==> config.mk <==
export PLATFORM = asap7
export DESIGN_NAME = mul_div_unit
export DESIGN_NICKNAME = d
export VERILOG_FILES = /design/src/rtl/mul_div_unit.sv
export SDC_FILE = /design/constraint.sdc
export NUM_CORES = 1
export LEC_CHECK = 0
export ABC_AREA = 1
export BUFFER_PORTS_ARGS = -buffer_cell BUFx2_ASAP7_75t_R
export CAP_MARGIN = 25
export CORE_UTILIZATION = 50
export CORNER = TC
export CTS_BUF_LIST = BUFx4_ASAP7_75t_R
export DETAILED_ROUTE_END_ITERATION = 10
export GPL_ROUTABILITY_DRIVEN = 0
export PLACE_DENSITY = 0.8
export SLEW_MARGIN = 20
export SYNTH_ARGS = -nofsm -noshare
export SYNTH_HDL_FRONTEND = slang
export SYNTH_SLANG_ARGS = --single-unit
export TNS_END_PERCENT = 20
==> constraint.sdc <==
# times in ps, capacitances in fF
create_clock -name clk -period 430 [get_ports clk]
set_input_delay 0 -clock clk [delete_from_list [all_inputs] [get_ports clk]]
set_output_delay 0 -clock clk [all_outputs]
set_load 3 [all_outputs]
==> src/rtl/mul_div_unit.sv <==
// Iterative MULT/MULTU/DIV/DIVU engine owning the HI/LO pair.
// One shift-add / restoring-subtract step per cycle on magnitudes, sign fix-up in a final cycle.
module mul_div_unit #(
   parameter int unsigned WIDTH = 32
) (
   input  logic             clk,
   input  logic             reset,
   input  logic             start,
   input  logic [1:0]       op,
   input  logic [WIDTH-1:0] input1,
   input  logic [WIDTH-1:0] input2,
   input  logic             mthi,
   input  logic             mtlo,
   output logic             busy,
   output logic             done,
   output logic [WIDTH-1:0] hi,
   output logic [WIDTH-1:0] lo
);

   localparam int unsigned CntW = $clog2(WIDTH);

   typedef enum logic [1:0] {StIdle, StRun, StFix} state_e;

   state_e             state_q, state_d;
   logic [CntW-1:0]    cnt_q, cnt_d;
   logic [2*WIDTH-1:0] acc_q, acc_d;
   logic [WIDTH-1:0]   mag_q, mag_d;
   logic [1:0]         op_q, op_d;
   logic               s1_q, s1_d, s2_q, s2_d, dz_q, dz_d, done_q, done_d;
   logic [WIDTH-1:0]   hi_q, hi_d, lo_q, lo_d;

   logic               s1_in, s2_in, q_neg, r_neg;
   logic [WIDTH-1:0]   a_mag, b_mag, quo, rem;
   logic [WIDTH:0]     msum, dtmp;
   logic [WIDTH+1:0]   ddiff;

   assign s1_in = ~op[0] & input1[WIDTH-1];
   assign s2_in = ~op[0] & input2[WIDTH-1];
   assign a_mag = s1_in ? -input1 : input1;
   assign b_mag = s2_in ? -input2 : input2;

   // acc_q holds {upper, multiplier} for multiply and {remainder, dividend/quotient} for divide
   assign msum  = {1'b0, acc_q[2*WIDTH-1:WIDTH]} + (acc_q[0] ? {1'b0, mag_q} : '0);
   assign dtmp  = acc_q[2*WIDTH-1:WIDTH-1];
   assign ddiff = {1'b0, dtmp} - {2'b00, mag_q};

   assign quo   = acc_q[WIDTH-1:0];
   assign rem   = acc_q[2*WIDTH-1:WIDTH];
   assign q_neg = ~op_q[0] & (s1_q ^ s2_q);
   assign r_neg = ~op_q[0] & s1_q;

   always_comb begin
      state_d = state_q;
      cnt_d   = cnt_q;
      acc_d   = acc_q;
      mag_d   = mag_q;
      op_d    = op_q;
      s1_d    = s1_q;
      s2_d    = s2_q;
      dz_d    = dz_q;
      hi_d    = hi_q;
      lo_d    = lo_q;
      done_d  = 1'b0;
      unique case (state_q)
         StIdle: begin
            if (mthi) hi_d = input1;
            if (mtlo) lo_d = input1;
            if (start) begin
               state_d = StRun;
               cnt_d   = '0;
               op_d    = op;
               s1_d    = s1_in;
               s2_d    = s2_in;
               dz_d    = (input2 == '0);
               if (op[1]) begin
                  mag_d = b_mag;
                  acc_d = {{WIDTH{1'b0}}, a_mag};
               end else begin
                  mag_d = a_mag;
                  acc_d = {{WIDTH{1'b0}}, b_mag};
               end
            end
         end
         StRun: begin
            if (op_q[1]) begin
               if (ddiff[WIDTH+1]) acc_d = {dtmp[WIDTH-1:0], acc_q[WIDTH-2:0], 1'b0};
               else                acc_d = {ddiff[WIDTH-1:0], acc_q[WIDTH-2:0], 1'b1};
            end else begin
               acc_d = {msum, acc_q[WIDTH-1:1]};
            end
            cnt_d = cnt_q + 1'b1;
            if (cnt_q == CntW'(WIDTH - 1)) state_d = StFix;
         end
         StFix: begin
            state_d = StIdle;
            done_d  = 1'b1;
            if (op_q[1]) begin
               // Divide by zero falls out as remainder = dividend; only the quotient is forced
               lo_d = dz_q ? '1 : (q_neg ? -quo : quo);
               hi_d = r_neg ? -rem : rem;
            end else begin
               {hi_d, lo_d} = q_neg ? -acc_q : acc_q;
            end
         end
         default: state_d = StIdle;
      endcase
   end

   always_ff @(posedge clk) begin
      if (reset) begin
         state_q <= StIdle;
         cnt_q   <= '0;
         acc_q   <= '0;
         mag_q   <= '0;
         op_q    <= '0;
         s1_q    <= 1'b0;
         s2_q    <= 1'b0;
         dz_q    <= 1'b0;
         hi_q    <= '0;
         lo_q    <= '0;
         done_q  <= 1'b0;
      end else begin
         state_q <= state_d;
         cnt_q   <= cnt_d;
         acc_q   <= acc_d;
         mag_q   <= mag_d;
         op_q    <= op_d;
         s1_q    <= s1_d;
         s2_q    <= s2_d;
         dz_q    <= dz_d;
         hi_q    <= hi_d;
         lo_q    <= lo_d;
         done_q  <= done_d;
      end
   end

   assign busy = (state_q != StIdle);
   assign done = done_q;
   assign hi   = hi_q;
   assign lo   = lo_q;

endmodule

# After elaboration in Yosys (flattened, before gate mapping)

Cells that the tools add are included.

Bitwise gates (word level): 7
Muxes and demuxes: 25
Equal/unequal tests: 7
$add $sub $neg: 8
Reductions and logical operators: 10

Operators with widths:

| operator            | count |
|---|---|
| $mux 32             | 12 |
| $mux 64             | 4 |
| $neg 32->32         | 4 |
| $pmux 32 s2         | 2 |
| $pmux 64 s2         | 1 |
| $neg 64->64         | 1 |
| $sub 33x32->34      | 1 |
| $add 32x32->33      | 1 |
| $logic_not 32->1    | 1 |
| $pmux 5 s2          | 1 |
| $reduce_and 2->1    | 5 |
| $ne 2x2->1 const B  | 4 |
| $reduce_bool 2->1   | 3 |
| $add 5x1->5 const B | 1 |
| $eq 5x5->1 const B  | 1 |
| $mux 5              | 1 |
| $and 1x1->1         | 4 |
| $mux 2              | 2 |
| $pmux 2 s2          | 1 |
| $eq 2x1->1 const B  | 1 |
| $eq 2x2->1 const B  | 1 |
| $logic_not 2->1     | 1 |
| $not 1->1           | 2 |
| $mux 1              | 1 |
| $xor 1x1->1         | 1 |

Bits in registers: 173
Bits of input ports: 71
Output and inout port bits: 66
Word-level logic and storage cells: 68

# Depth between registers and ports, before layout

Gate-level depths: netlist of run 1.

Depth in word-level cells: 6
Depth in mapped cells: 16
Mapped depth without buffers: 15

# Least setup slack after synthesis of run 1

Ideal clock, no wire load.

Path kind: register to register
From: register acc_q[32]
To: register acc_q[61]
Stages on the path, launching flop included: 15
Arrival: 368.8 ps
Setup time: 20.5 ps
Clock period less this slack: 389.2 ps
Path slack: 40.8 ps
Path buffers: 1
Path through: DFFHQNx1 BUFx2 INVx1 NAND2x2 FAx1 NAND3x1 AOI21x1 AOI21x1 NOR2x1 OAI21x1 AOI21x1 AND2x2 NOR2x1 OAI21x1 NAND2x2

Word-level cells in the longest chain between the ends: 4
Elaborated cells between the ends (all ways): 5
Classes of those cells: 2 x add/sub; 3 x mux

RTL lines:

| what                   | line | source |
|---|---|---|
| from (decl)            | 26   | `logic [2*WIDTH-1:0] acc_q, acc_d;` |
| from (signal assigned) | 113  | `acc_q <= '0;` |
| from (signal assigned) | 125  | `acc_q <= acc_d;` |
| $sub 33x32->34         | 45   | `assign ddiff = {1'b0, dtmp} - {2'b00, mag_q};` |
| $mux 64                | 86   | `if (ddiff[WIDTH+1]) acc_d = {dtmp[WIDTH-1:0], acc_q[WIDTH-2:0], 1'b0};` |
| $mux 64 (*)            | 85   | `if (op_q[1]) begin` |
| $pmux 64 s2 (*)        | 64   | `unique case (state_q)` |

Every way passes the cells marked *; elsewhere a longest branch is shown, timed or not.
A chain may end at the register's enable or synchronous reset.

# Worst setup path after layout of run 1

From: register acc_q[0]
To: register acc_q[61]

Word-level cells in the longest chain between the ends: 4

RTL lines:

| what           | line | source |
|---|---|---|
| $mux 32        | 43   | `assign msum = {1'b0, acc_q[2*WIDTH-1:WIDTH]} + (acc_q[0] ? {1'b0, mag_q} : '0);` |
| $add 32x32->33 | 43   |  |
| $mux 64        | 85   |  |
| $pmux 64 s2    | 64   |  |

No other way between the ends.

==> results of run 1 <==
routing by layer:
layer | routed length [um] | part of all wire | global-route usage
M2 | 2961 | 0.31 | 0.3574
M3 | 4463 | 0.47 | 0.3135
M4 | 1628 | 0.17 | 0.05964
M5 | 352 | 0.037 | 0.03600
M6 | 12 | 0.0013 | 0
M7 | 0 | 0 | 0
final timing paths:
check                        startpoint                      to  cells after the start
setup reg to reg  acc_q[0]$_SDFFE_PP0P_  acc_q[61]$_SDFFE_PP0P_                     15
setup / recovery  acc_q[0]$_SDFFE_PP0P_  acc_q[61]$_SDFFE_PP0P_                     15
hold reg to reg       s2_q$_SDFFE_PP0P_       s2_q$_SDFFE_PP0P_                      1
hold / removal                input1[7]      hi[7]$_SDFFE_PP0P_                      6
sequential cells by signal (all words and copies together), names as in the netlist, 2 cells and up:
signal	cells
acc_q	64
cnt_q	5
hi	32
lo	32
mag_q	32
op_q	2
state_q	2
cell type report:
type / count / area, um^2 / area share
clock buffer: 17 / 1.735 / 0.005216
timing repair buffer: 421 / 32.86 / 0.09880
sequential: 173 / 50.49 / 0.1518
multi-input combinational: 2092 / 219.4 / 0.6596
clock inverter: 15 / 3.339 / 0.01004
inverter: 439 / 19.55 / 0.05878
tap: 180 / 5.249 / 0.01578
critical path, delay by kind of cell (launching register included):
family / cells / cell delay, ps
AND/OR/NAND/NOR: 9 / 197
flip-flops: 1 / 80
AO/OA/AOI/OAI: 2 / 27
buffers and inverters: 4 / 93
cell families after synthesis:
logic type,after synthesis,share of synthesized area
fa+ha+maj,5,0.002655
xor+xnor,127,0.06755
simple gates,991,0.3075
flops,173,0.1671
compound gates,969,0.3488
buf+inv,589,0.1065
report_power, final:
part	internal, mW	switching, mW
sequential	0.520	0.0445
clock	0.0970	0.218
combinational	0.467	0.667
total	1.08	0.929
cell usage in the layout, fill, tap and decap left out, types with 13 or more instances in the layout:
master and count:
INVx1 422, BUFx2 320, NAND2x1 306, AO21x1 291, NOR2x1 280, OAI21x1 241, AOI21x1 191, DFFHQNx1 171
AND2x2 138, OA21x2 116, XOR2x2 97, BUFx3 91, AND3x1 76, OR3x1 70, AO22x1 39, NAND3x1 38
AO32x1 31, XNOR2x2 28, NAND2x2 23, OAI22x1 21, BUFx4 17, INVx2 15, OA211x2 13
metrics by stage:
stage,setup slack [ps],hold WS (ps),power [mW],TNS [ps],util
after floorplan,40.79,11.98,1.501,0,-
after global placement,19.10,34.74,1.655,0,0.5268
after detailed placement,14.81,35.24,1.662,0,0.5268
after CTS,15.96,0.09553,1.988,0,0.5571
after global routing,-1.151,0.5187,2.062,-1.151,0.5583
final,8.001,3.106,2.013,0,0.5583
repair_timing:
item                                    CTS  global route
endpoints found under the setup margin    0             4
setup buffers                             0             3
resized for setup                         0             2
hold endpoints to repair                128             6
hold buffers                            178             6
==> qor.csv, run 1 <==
metric,value,unit
status,"complete, no violations",
"Seq/Total Area, Yosys",0.1671,
yosys warns,1,
R2R setup slack,8,ps
most common library cells after synthesis,"INVx1 (425), NAND2x1 (306), AO21x1 (291), NOR2x1 (280), OAI21x1 (241)",
Setup-failing EPs final,0,
PD cells,6051,mW/mm^2
Routed WL,9418,um
cell area after layout,332.6,um^2
share of cells above drive strength 1,0.2889,
NumNets Final,3217,
Yosys reg bits,173,
Worst-path clk slew,32,ps
CP max-delay cell,DFFHQNx2,
Iter 0 DRT Violations,596,
CP most frequent cell,NAND2x1,
Leak,299.4,nW
IO Pins,137,
type of the worst min-delay path,input port to flop,
Final period util,0.9814,
# diodes,0,
gr ovfl total,0,
first-pass GRT wire length,13640,um
number of fill cells,3026,
synthesized net count,2927,
worst clock skew,8.746,ps
clock root buffer,BUFx4,
CTS buffer count,17,
Synth area leaders,"DFFHQNx1 (17%), OAI21x1 (9.3%), NAND2x1 (8.9%)",
Synth top area share,0.1671,
Initial Util,0.5069,
Fmax,2370,MHz
top-count cell post-synth,INVx1,
Worst Tran Pin Value,243.6,ps
placed cell count,3118,
die area,706.2,um^2
Post-synth top flop,DFFHQNx1,
row count,90,
DRC,0,
"Cell Area, Placed",313.8,um^2
vias per cell,8.185,
dpl hpwl,7465,um
final cell count without fillers,3337,
CP Data Required Time,502,ps
endpoint class of the critical path,flop,
antenna-violating nets left,0,
CP Max Fanout,44,
ys async rst share,0,
GRT Total Usage,0.1575,
Worst Setup Start Kind,flop,
IO Port Bufs,136,
via count,27310,
data arrival time of the worst path,494,ps
CTS H-tree lvls,4,
TritonCTS Sinks,173,
post-synth top area cell,DFFHQNx1,
Die Width,26.58,um
critical path class,flop to flop,
Bufs on Longest Clock Path,2,
Core ar.,595.7,um^2
Max VDD drop,3.379,mV
CTS tree,done,
Fin. Hold Viols,0,
synthesized area per cell,0.1058,um^2
vias in the first global route,23430,
max cap viols,0,
"Cell Chain, Critical Path",BUFx10 -> OR3x1 -> NAND2x1 -> INVx1 -> NAND2x1 -> INVx1 -> NAND2x1 -> INVx1 -> NAND2x1 -> AND2x2 -> AOI21x1 -> AND2x2 -> NOR2x1 -> OAI21x1 -> NAND2x2,
Post-Syn Area,302.0,um^2
Max Slew Vio Count,0,
largest net degree at the start of global routing,72,
"Min Clock Period, post-route",422.0,ps
Syn Inst Count,2854,
slew margin rel.,0.2387,
die height,26.58,um
P&R area growth vs syn,10.14,%
First-pass DRT Iterations,6,
latest clock arrival within the worst-skew pair,88,ps
Synth cell types,46,
Worst path max stage delay,80,ps
routed len/inst,2.822,um
Power figures use the tool's default switching activity.
==> run 2, diff against run 1 <==
- PLACE_DENSITY: 0.8 -> 0.82
- clock period: 430 -> 340 ps (I/O delays scaled with it)
==> run 2 against run 1 <==
The flow now finishes with violations (setup timing). Global-route usage is 0.87 points higher. Largest power group unchanged. Combinational power up 49%. Utilization up 6.4 points. Critical path type unchanged.
==> qor.csv, run 2 (same netlist as run 1, synthesis figures left out) <==
metric,value,unit,change
Hold Path Stages,6,,unchanged
Setup-failing EPs final,77,,+77
CP max-delay cell,DFFHQNx2,,
Final period util,1.168,,+0.1869
Max Slew Vio Count,0,,unchanged
max reg flops,64,,unchanged
GRT Total Usage,0.1662,,+0.008701
"leading cell type in the layout, fill and taps excluded",BUFx3,,
die height,26.58,um,unchanged
CTS H-tree lvls,4,,unchanged
data arrival time of the worst path,473,ps,-21 ps
worst clock skew,8.151,ps,-0.5955 ps
slew margin rel.,0.3489,,+0.1102
M3 WL,4762,um,+6.7%
Crit path max-delay family,simple AND/OR/NAND/NOR gates,,
vias in the first global route,25570,,+9.1%
CP Max Fanout,6,,-86%
critical path class,flop to flop,,
status,finished with violations,,
failing checks,setup timing,,
unrepaired setup endpoints after global routing,yes,,
Die Width,26.58,um,unchanged
clock root buffer,BUFx4,,
most frequent cells in the layout,"BUFx3 (440), INVx1 (403), BUFx2 (329)",,
latest clock arrival within the worst-skew pair,91,ps,+3 ps
endpoint class of the critical path,flop,,
final core utilization,0.6222,,+0.06393
die area,706.2,um^2,unchanged
dpl hpwl,7876,um,+5.5%
Worst-path clk slew,35,ps,+2 ps
P&R area growth vs syn,22.76,%,
PD cells,7391,mW/mm^2,+22%
setup slack after layout,-57.21,ps,-65.21 ps
TritonCTS Sinks,173,,unchanged
vias per cell,7.758,,-5.2%
antenna-violating nets left,0,,unchanged
highest routing layer actually used,M6,,
depth of the most critical reg-to-reg path,17,,+2
Initial Util,0.5069,,unchanged
routed len/inst,2.660,um,-5.8%
Fin. Hold Viols,0,,unchanged
Leak,375.8,nW,+26%
Worst path max stage delay,65,ps,-15 ps
# diodes,0,,unchanged
gr ovfl total,0,,unchanged
"Min Clock Period, post-route",397.2,ps,-24.79 ps
critical path depth in cells,17,,+2
first-pass GRT wire length,14370,um,+5.3%
worst path bufs/invs,5,,+1
number of fill cells,2691,,-11%
largest register by flop count,acc_q,,
share of cells above drive strength 1,0.3867,,+0.09779
Core ar.,595.7,um^2,unchanged
First-pass DRT Iterations,7,,+1
CTS tree,done,,
max cap viols,0,,unchanged
CP Data Required Time,416,ps,-86 ps
IO Port Bufs,136,,unchanged
M4 routed WL,1866,um,+15%
NumNets Final,3617,,+12%
largest net degree at the start of global routing,72,,unchanged
DRC,0,,unchanged
Worst Setup Start Kind,flop,,
Max VDD drop,3.861,mV,+14%
Place WS,-50.38,ps,-65.19 ps
Routed WL,9937,um,+5.5%
via count,28980,,+6.1%
WL M2,2816,um,-4.9%
Iter 0 DRT Violations,605,,+1.5%
"Cell Chain, Critical Path",BUFx6f -> INVx4 -> BUFx4f -> NAND2x2 -> BUFx3 -> NOR2x1 -> NOR2x1 -> AOI21x1 -> AOI21x1 -> INVx2 -> NAND2x2 -> AOI21x1 -> NOR2x1 -> AND2x2 -> NOR2x1 -> AOI21x1 -> OAI21x1,,
row count,90,,unchanged
Fmax,2518,MHz,+6.2%
IO Pins,137,,unchanged
Bufs on Longest Clock Path,2,,unchanged
CTS buffer count,17,,unchanged
Worst Tran Pin Value,208.4,ps,-35.26 ps
type of the worst min-delay path,input port to flop,,
run 2: final cells by class:
type | instances | area (um^2) | share of cell area
clock buffers | 17 | 1.735 | 0.004680
clock inverters | 14 | 1.414 | 0.003815
inverters | 439 | 19.83 | 0.05349
multi-input cells | 2092 | 221.6 | 0.5977
flip-flops and latches | 173 | 50.59 | 0.1365
well taps | 180 | 5.249 | 0.01416
repair buffers | 821 | 70.32 | 0.1897
run 2: worst min-delay path, delay by kind of cell:
family	cells	cell delay, ps
AO/OA/AOI/OAI	2	36
XOR/XNOR	1	24
buffers and inverters	3	50
run 2: path summary, 6_finish.rpt:
path	startpoint	endpoint	slack (ps)
worst max-delay path	acc_q[0]$_SDFFE_PP0P_	acc_q[52]$_SDFFE_PP0P_	-57
worst min-delay path	input2[12]	acc_q[12]$_SDFFE_PP0P_	4
worst max register to register	acc_q[0]$_SDFFE_PP0P_	acc_q[52]$_SDFFE_PP0P_	-57
worst min register to register	s2_q$_SDFFE_PP0P_	s2_q$_SDFFE_PP0P_	60
run 2: per-layer routing:
layer	global-route usage	vias up
M1	-	10750
M2	0.3492	15020
M3	0.3348	2802
M4	0.07736	365
M5	0.04589	40
M6	0.005570	0
M7	0	-
run 2: where the power goes:
part | leakage (nW) | switching [mW] | total, mW | internal, mW
registers | 39.2 | 0.0428 | 0.701 | 0.658
logic | 333 | 0.918 | 1.68 | 0.763
clock network | 3.41 | 0.249 | 0.358 | 0.109
run 2: through the flow:
| step | power, mW | TNS [ps] | area (um^2) | hold WS, ps | cells |
|---|---|---|---|---|---|
| global placement | 2.287 | -1463 | 349.2 | 34.54 | 3496 |
| detailed placement | 2.301 | -1653 | 349.2 | 35.09 | 3496 |
| finish | 2.740 | -1936 | 370.7 | 4.281 | 3736 |
| floorplan | 1.905 | -354.7 | 302.7 | 11.98 | 2854 |
| CTS | 2.679 | -1553 | 366.8 | 0.05950 | 3716 |
| global route | 2.798 | -2592 | 370.7 | 0.3988 | 3736 |
run 2: timing repair:
action	in CTS	in global routing
endpoints found under the setup margin	74	91
setup buffers	4	10
pin swaps	9	50
cloned	0	2
hold buffers	185	8
resized for setup	22	54
endpoints found under the hold margin	129	8
==> run 3, diff against run 2 <==
- PLACE_DENSITY: 0.82 -> 0.8
- clock period: 340 -> 380 ps (I/O delays scaled with it)
==> run 3 against run 2 <==
The flow still finishes with violations (setup timing). Routed wire length down 2.3%. Global-route usage down 0.40 points. Clock skew up 2.8 ps. Sequential cell count unchanged. Sequential power down 9.6%. Die area unchanged. Total power down 14%. Clock-buffer cell count unchanged. Largest power group unchanged.
==> qor.csv, run 3 (same netlist as run 1, synthesis figures left out) <==
metric,value,unit,change
status,finished with violations,,
failing checks,setup timing,,
WHS Endpoint,mag_q[3]$_SDFFE_PP0P_,,
setup slack after layout,-10.57,ps,+46.64 ps
max reg flops,64,,unchanged
slew margin rel.,0.3488,,about the same
Fin. Hold Viols,0,,unchanged
"Min Clock Period, post-route",390.6,ps,-6.639 ps
TritonCTS Sinks,173,,unchanged
data arrival time of the worst path,458,ps,-15 ps
row count,90,,unchanged
GRT Total Usage,0.1622,,-0.004023
depth of the most critical reg-to-reg path,13,,-4
largest register by flop count,acc_q,,
"Cell Area, Placed",328.2,um^2,-6.0%
worst path bufs/invs,4,,-1
Setup-failing EPs final,25,,-68%
multi-input logic area,219.9,um^2,-0.75%
IO Pins,137,,unchanged
type of the worst min-delay path,input port to flop,,
Initial Util,0.5069,,unchanged
Critical R2R Launch,mag_q[21]$_SDFFE_PP0P_,,
max cap viols,0,,unchanged
Hold Path Stages,5,,-1
Max VDD drop,2.650,mV,-31%
Crit path max-delay family,compound AO/OA/AOI/OAI gates,,
share of cells above drive strength 1,0.3303,,-0.05635
endpoint class of the critical path,flop,,
critical path class,flop to flop,,
routed len/inst,2.777,um,+4.4%
Routed WL,9705,um,-2.3%
Die Width,26.58,um,unchanged
sequential cell area,50.59,um^2,unchanged
P&R area growth vs syn,15.51,%,
antenna-violating nets left,0,,unchanged
Place WS,-18.81,ps,+31.56 ps
Worst Tran Pin Value,208.4,ps,+0.01801 ps
Worst Setup Start Kind,flop,,
number of fill cells,2947,,+9.5%
cell area after layout,348.8,um^2,-5.9%
IO Port Bufs,136,,unchanged
clock root buffer,BUFx4,,
M3 WL,4596,um,-3.5%
vias per cell,8.001,,+3.1%
CP max-delay cell,DFFHQNx1,,
first-pass GRT wire length,14050,um,-2.2%
CTS H-tree lvls,4,,unchanged
final core utilization,0.5855,,-0.03671
CP Max Fanout,12,,+6
largest net degree at the start of global routing,72,,unchanged
Iter 0 DRT Violations,621,,+2.6%
r2r endpoint,acc_q[34]$_SDFFE_PP0P_,,
latest clock arrival within the worst-skew pair,90,ps,about the same
"leading cell type in the layout, fill and taps excluded",INVx1,,
Bufs on Longest Clock Path,2,,unchanged
M4 routed WL,1686,um,-9.6%
die area,706.2,um^2,unchanged
DRC,0,,unchanged
Core ar.,595.7,um^2,unchanged
die height,26.58,um,unchanged
via count,27960,,-3.5%
dpl hpwl,7709,um,-2.1%
vias in the first global route,24220,,-5.3%
worst clock skew,10.99,ps,+2.839 ps
"Cell Chain, Critical Path",INVx1 -> NOR2x1 -> AOI21x1 -> OAI21x1 -> AOI21x1 -> OAI21x1 -> INVx1 -> OAI21x1 -> BUFx6f -> BUFx6f -> OA21x2 -> AOI21x1 -> OAI22x1,,
total chip power,2.355,mW,-14%
Worst-path clk slew,34,ps,about the same
Final period util,1.028,,-0.1404
gr ovfl total,0,,unchanged
PD cells,6752,mW/mm^2,-8.6%
CTS buffer count,17,,unchanged
Max Slew Vio Count,0,,unchanged
Fmax,2560,MHz,+1.7%
CTS tree,done,,
CP Data Required Time,448,ps,+32 ps
R2R setup slack,-11,ps,+47 ps
Leak,333.7,nW,-11%
# diodes,0,,unchanged
most frequent cells in the layout,"INVx1 (416), BUFx2 (315), NAND2x1 (300)",,
WL M2,2979,um,+5.8%
NumNets Final,3375,,-6.7%
Worst path max stage delay,87,ps,+21 ps
hold_sp,input2[3],,
unrepaired setup endpoints after global routing,yes,,
First-pass DRT Iterations,4,,-3
CP startpoint,mag_q[21]$_SDFFE_PP0P_,,
run 3: cell types whose count changed in the layout (fill, tap and decap cells not counted), sizes merged:
| cell | before | now |
|---|---|---|
| INV | 452 | 447 |
| BUF | 838 | 595 |
| CKINVDC | 1 | 8 |
run 3: worst min-delay path, stage by stage:
cell and delay [ps]:
BUFx2 13, BUFx2 18, XOR2x2 29, AO22x1 21, OA21x2 23
run 3: how the worst max path moves through the flow:
stage | end | slack (ps) | depth (start not counted)
3_3_place_gp | acc_q[61]$_SDFFE_PP0P_ | -11 | 13
6_report | acc_q[34]$_SDFFE_PP0P_ | -11 | 13
3_5_place_dp | acc_q[61]$_SDFFE_PP0P_ | -19 | 13
5_1_grt | acc_q[61]$_SDFFE_PP0P_ | -19 | 15
2_1_floorplan | acc_q[61]$_SDFFE_PP0P_ | -0.8 | 14
4_1_cts | acc_q[61]$_SDFFE_PP0P_ | -1 | 15
run 3: per-stage QoR:
| stage | setup TNS, ps | std cells | hold slack, ps |
|---|---|---|---|
| after floorplan | -0.8299 | 2854 | 11.98 |
| after global routing | -337.6 | 3495 | 0.2929 |
| final | -162.5 | 3495 | 2.296 |
| after detailed placement | -92.81 | 3271 | 34.61 |
| after CTS | -2.796 | 3491 | 0.2849 |
| after global placement | -27.80 | 3271 | 34.81 |
run 3: cell type report:
type	count	share of cell area
Clock buffer	17	0.004974
Clock inverter	15	0.01003
Inverter	439	0.05634
Multi-Input combinational cell	2092	0.6304
Sequential cell	173	0.1450
Tap cell	180	0.01505
Timing Repair Buffer	578	0.1380
Timing Repair inverter	1	0.0002090
run 3: repair_timing:
item                                   in CTS  in global routing
hold buffers                              178                  1
endpoints found under the hold margin     129                  1
gates cloned                                2                  0
setup buffers                               8                  3
pin swaps                                  14                 29
setup endpoints to repair                  23                 34
gates resized for setup                    17                 19
run 3: routing by layer:
| metal | up-vias | part of all wire | track usage |
|---|---|---|---|
| M5 | 14 | 0.043 | 0.04260 |
| M1 | 10270 | - | - |
| M6 | 0 | 0.0023 | 0 |
| M4 | 317 | 0.17 | 0.06527 |
| M7 | - | 0 | 0 |
| M2 | 14570 | 0.31 | 0.3569 |
| M3 | 2789 | 0.47 | 0.3252 |
run 3: where the power goes:
part	switching, mW	internal [mW]	leakage, nW
clock network	0.256	0.114	4.58
logic	0.776	0.576	290
registers	0.0459	0.588	39.2
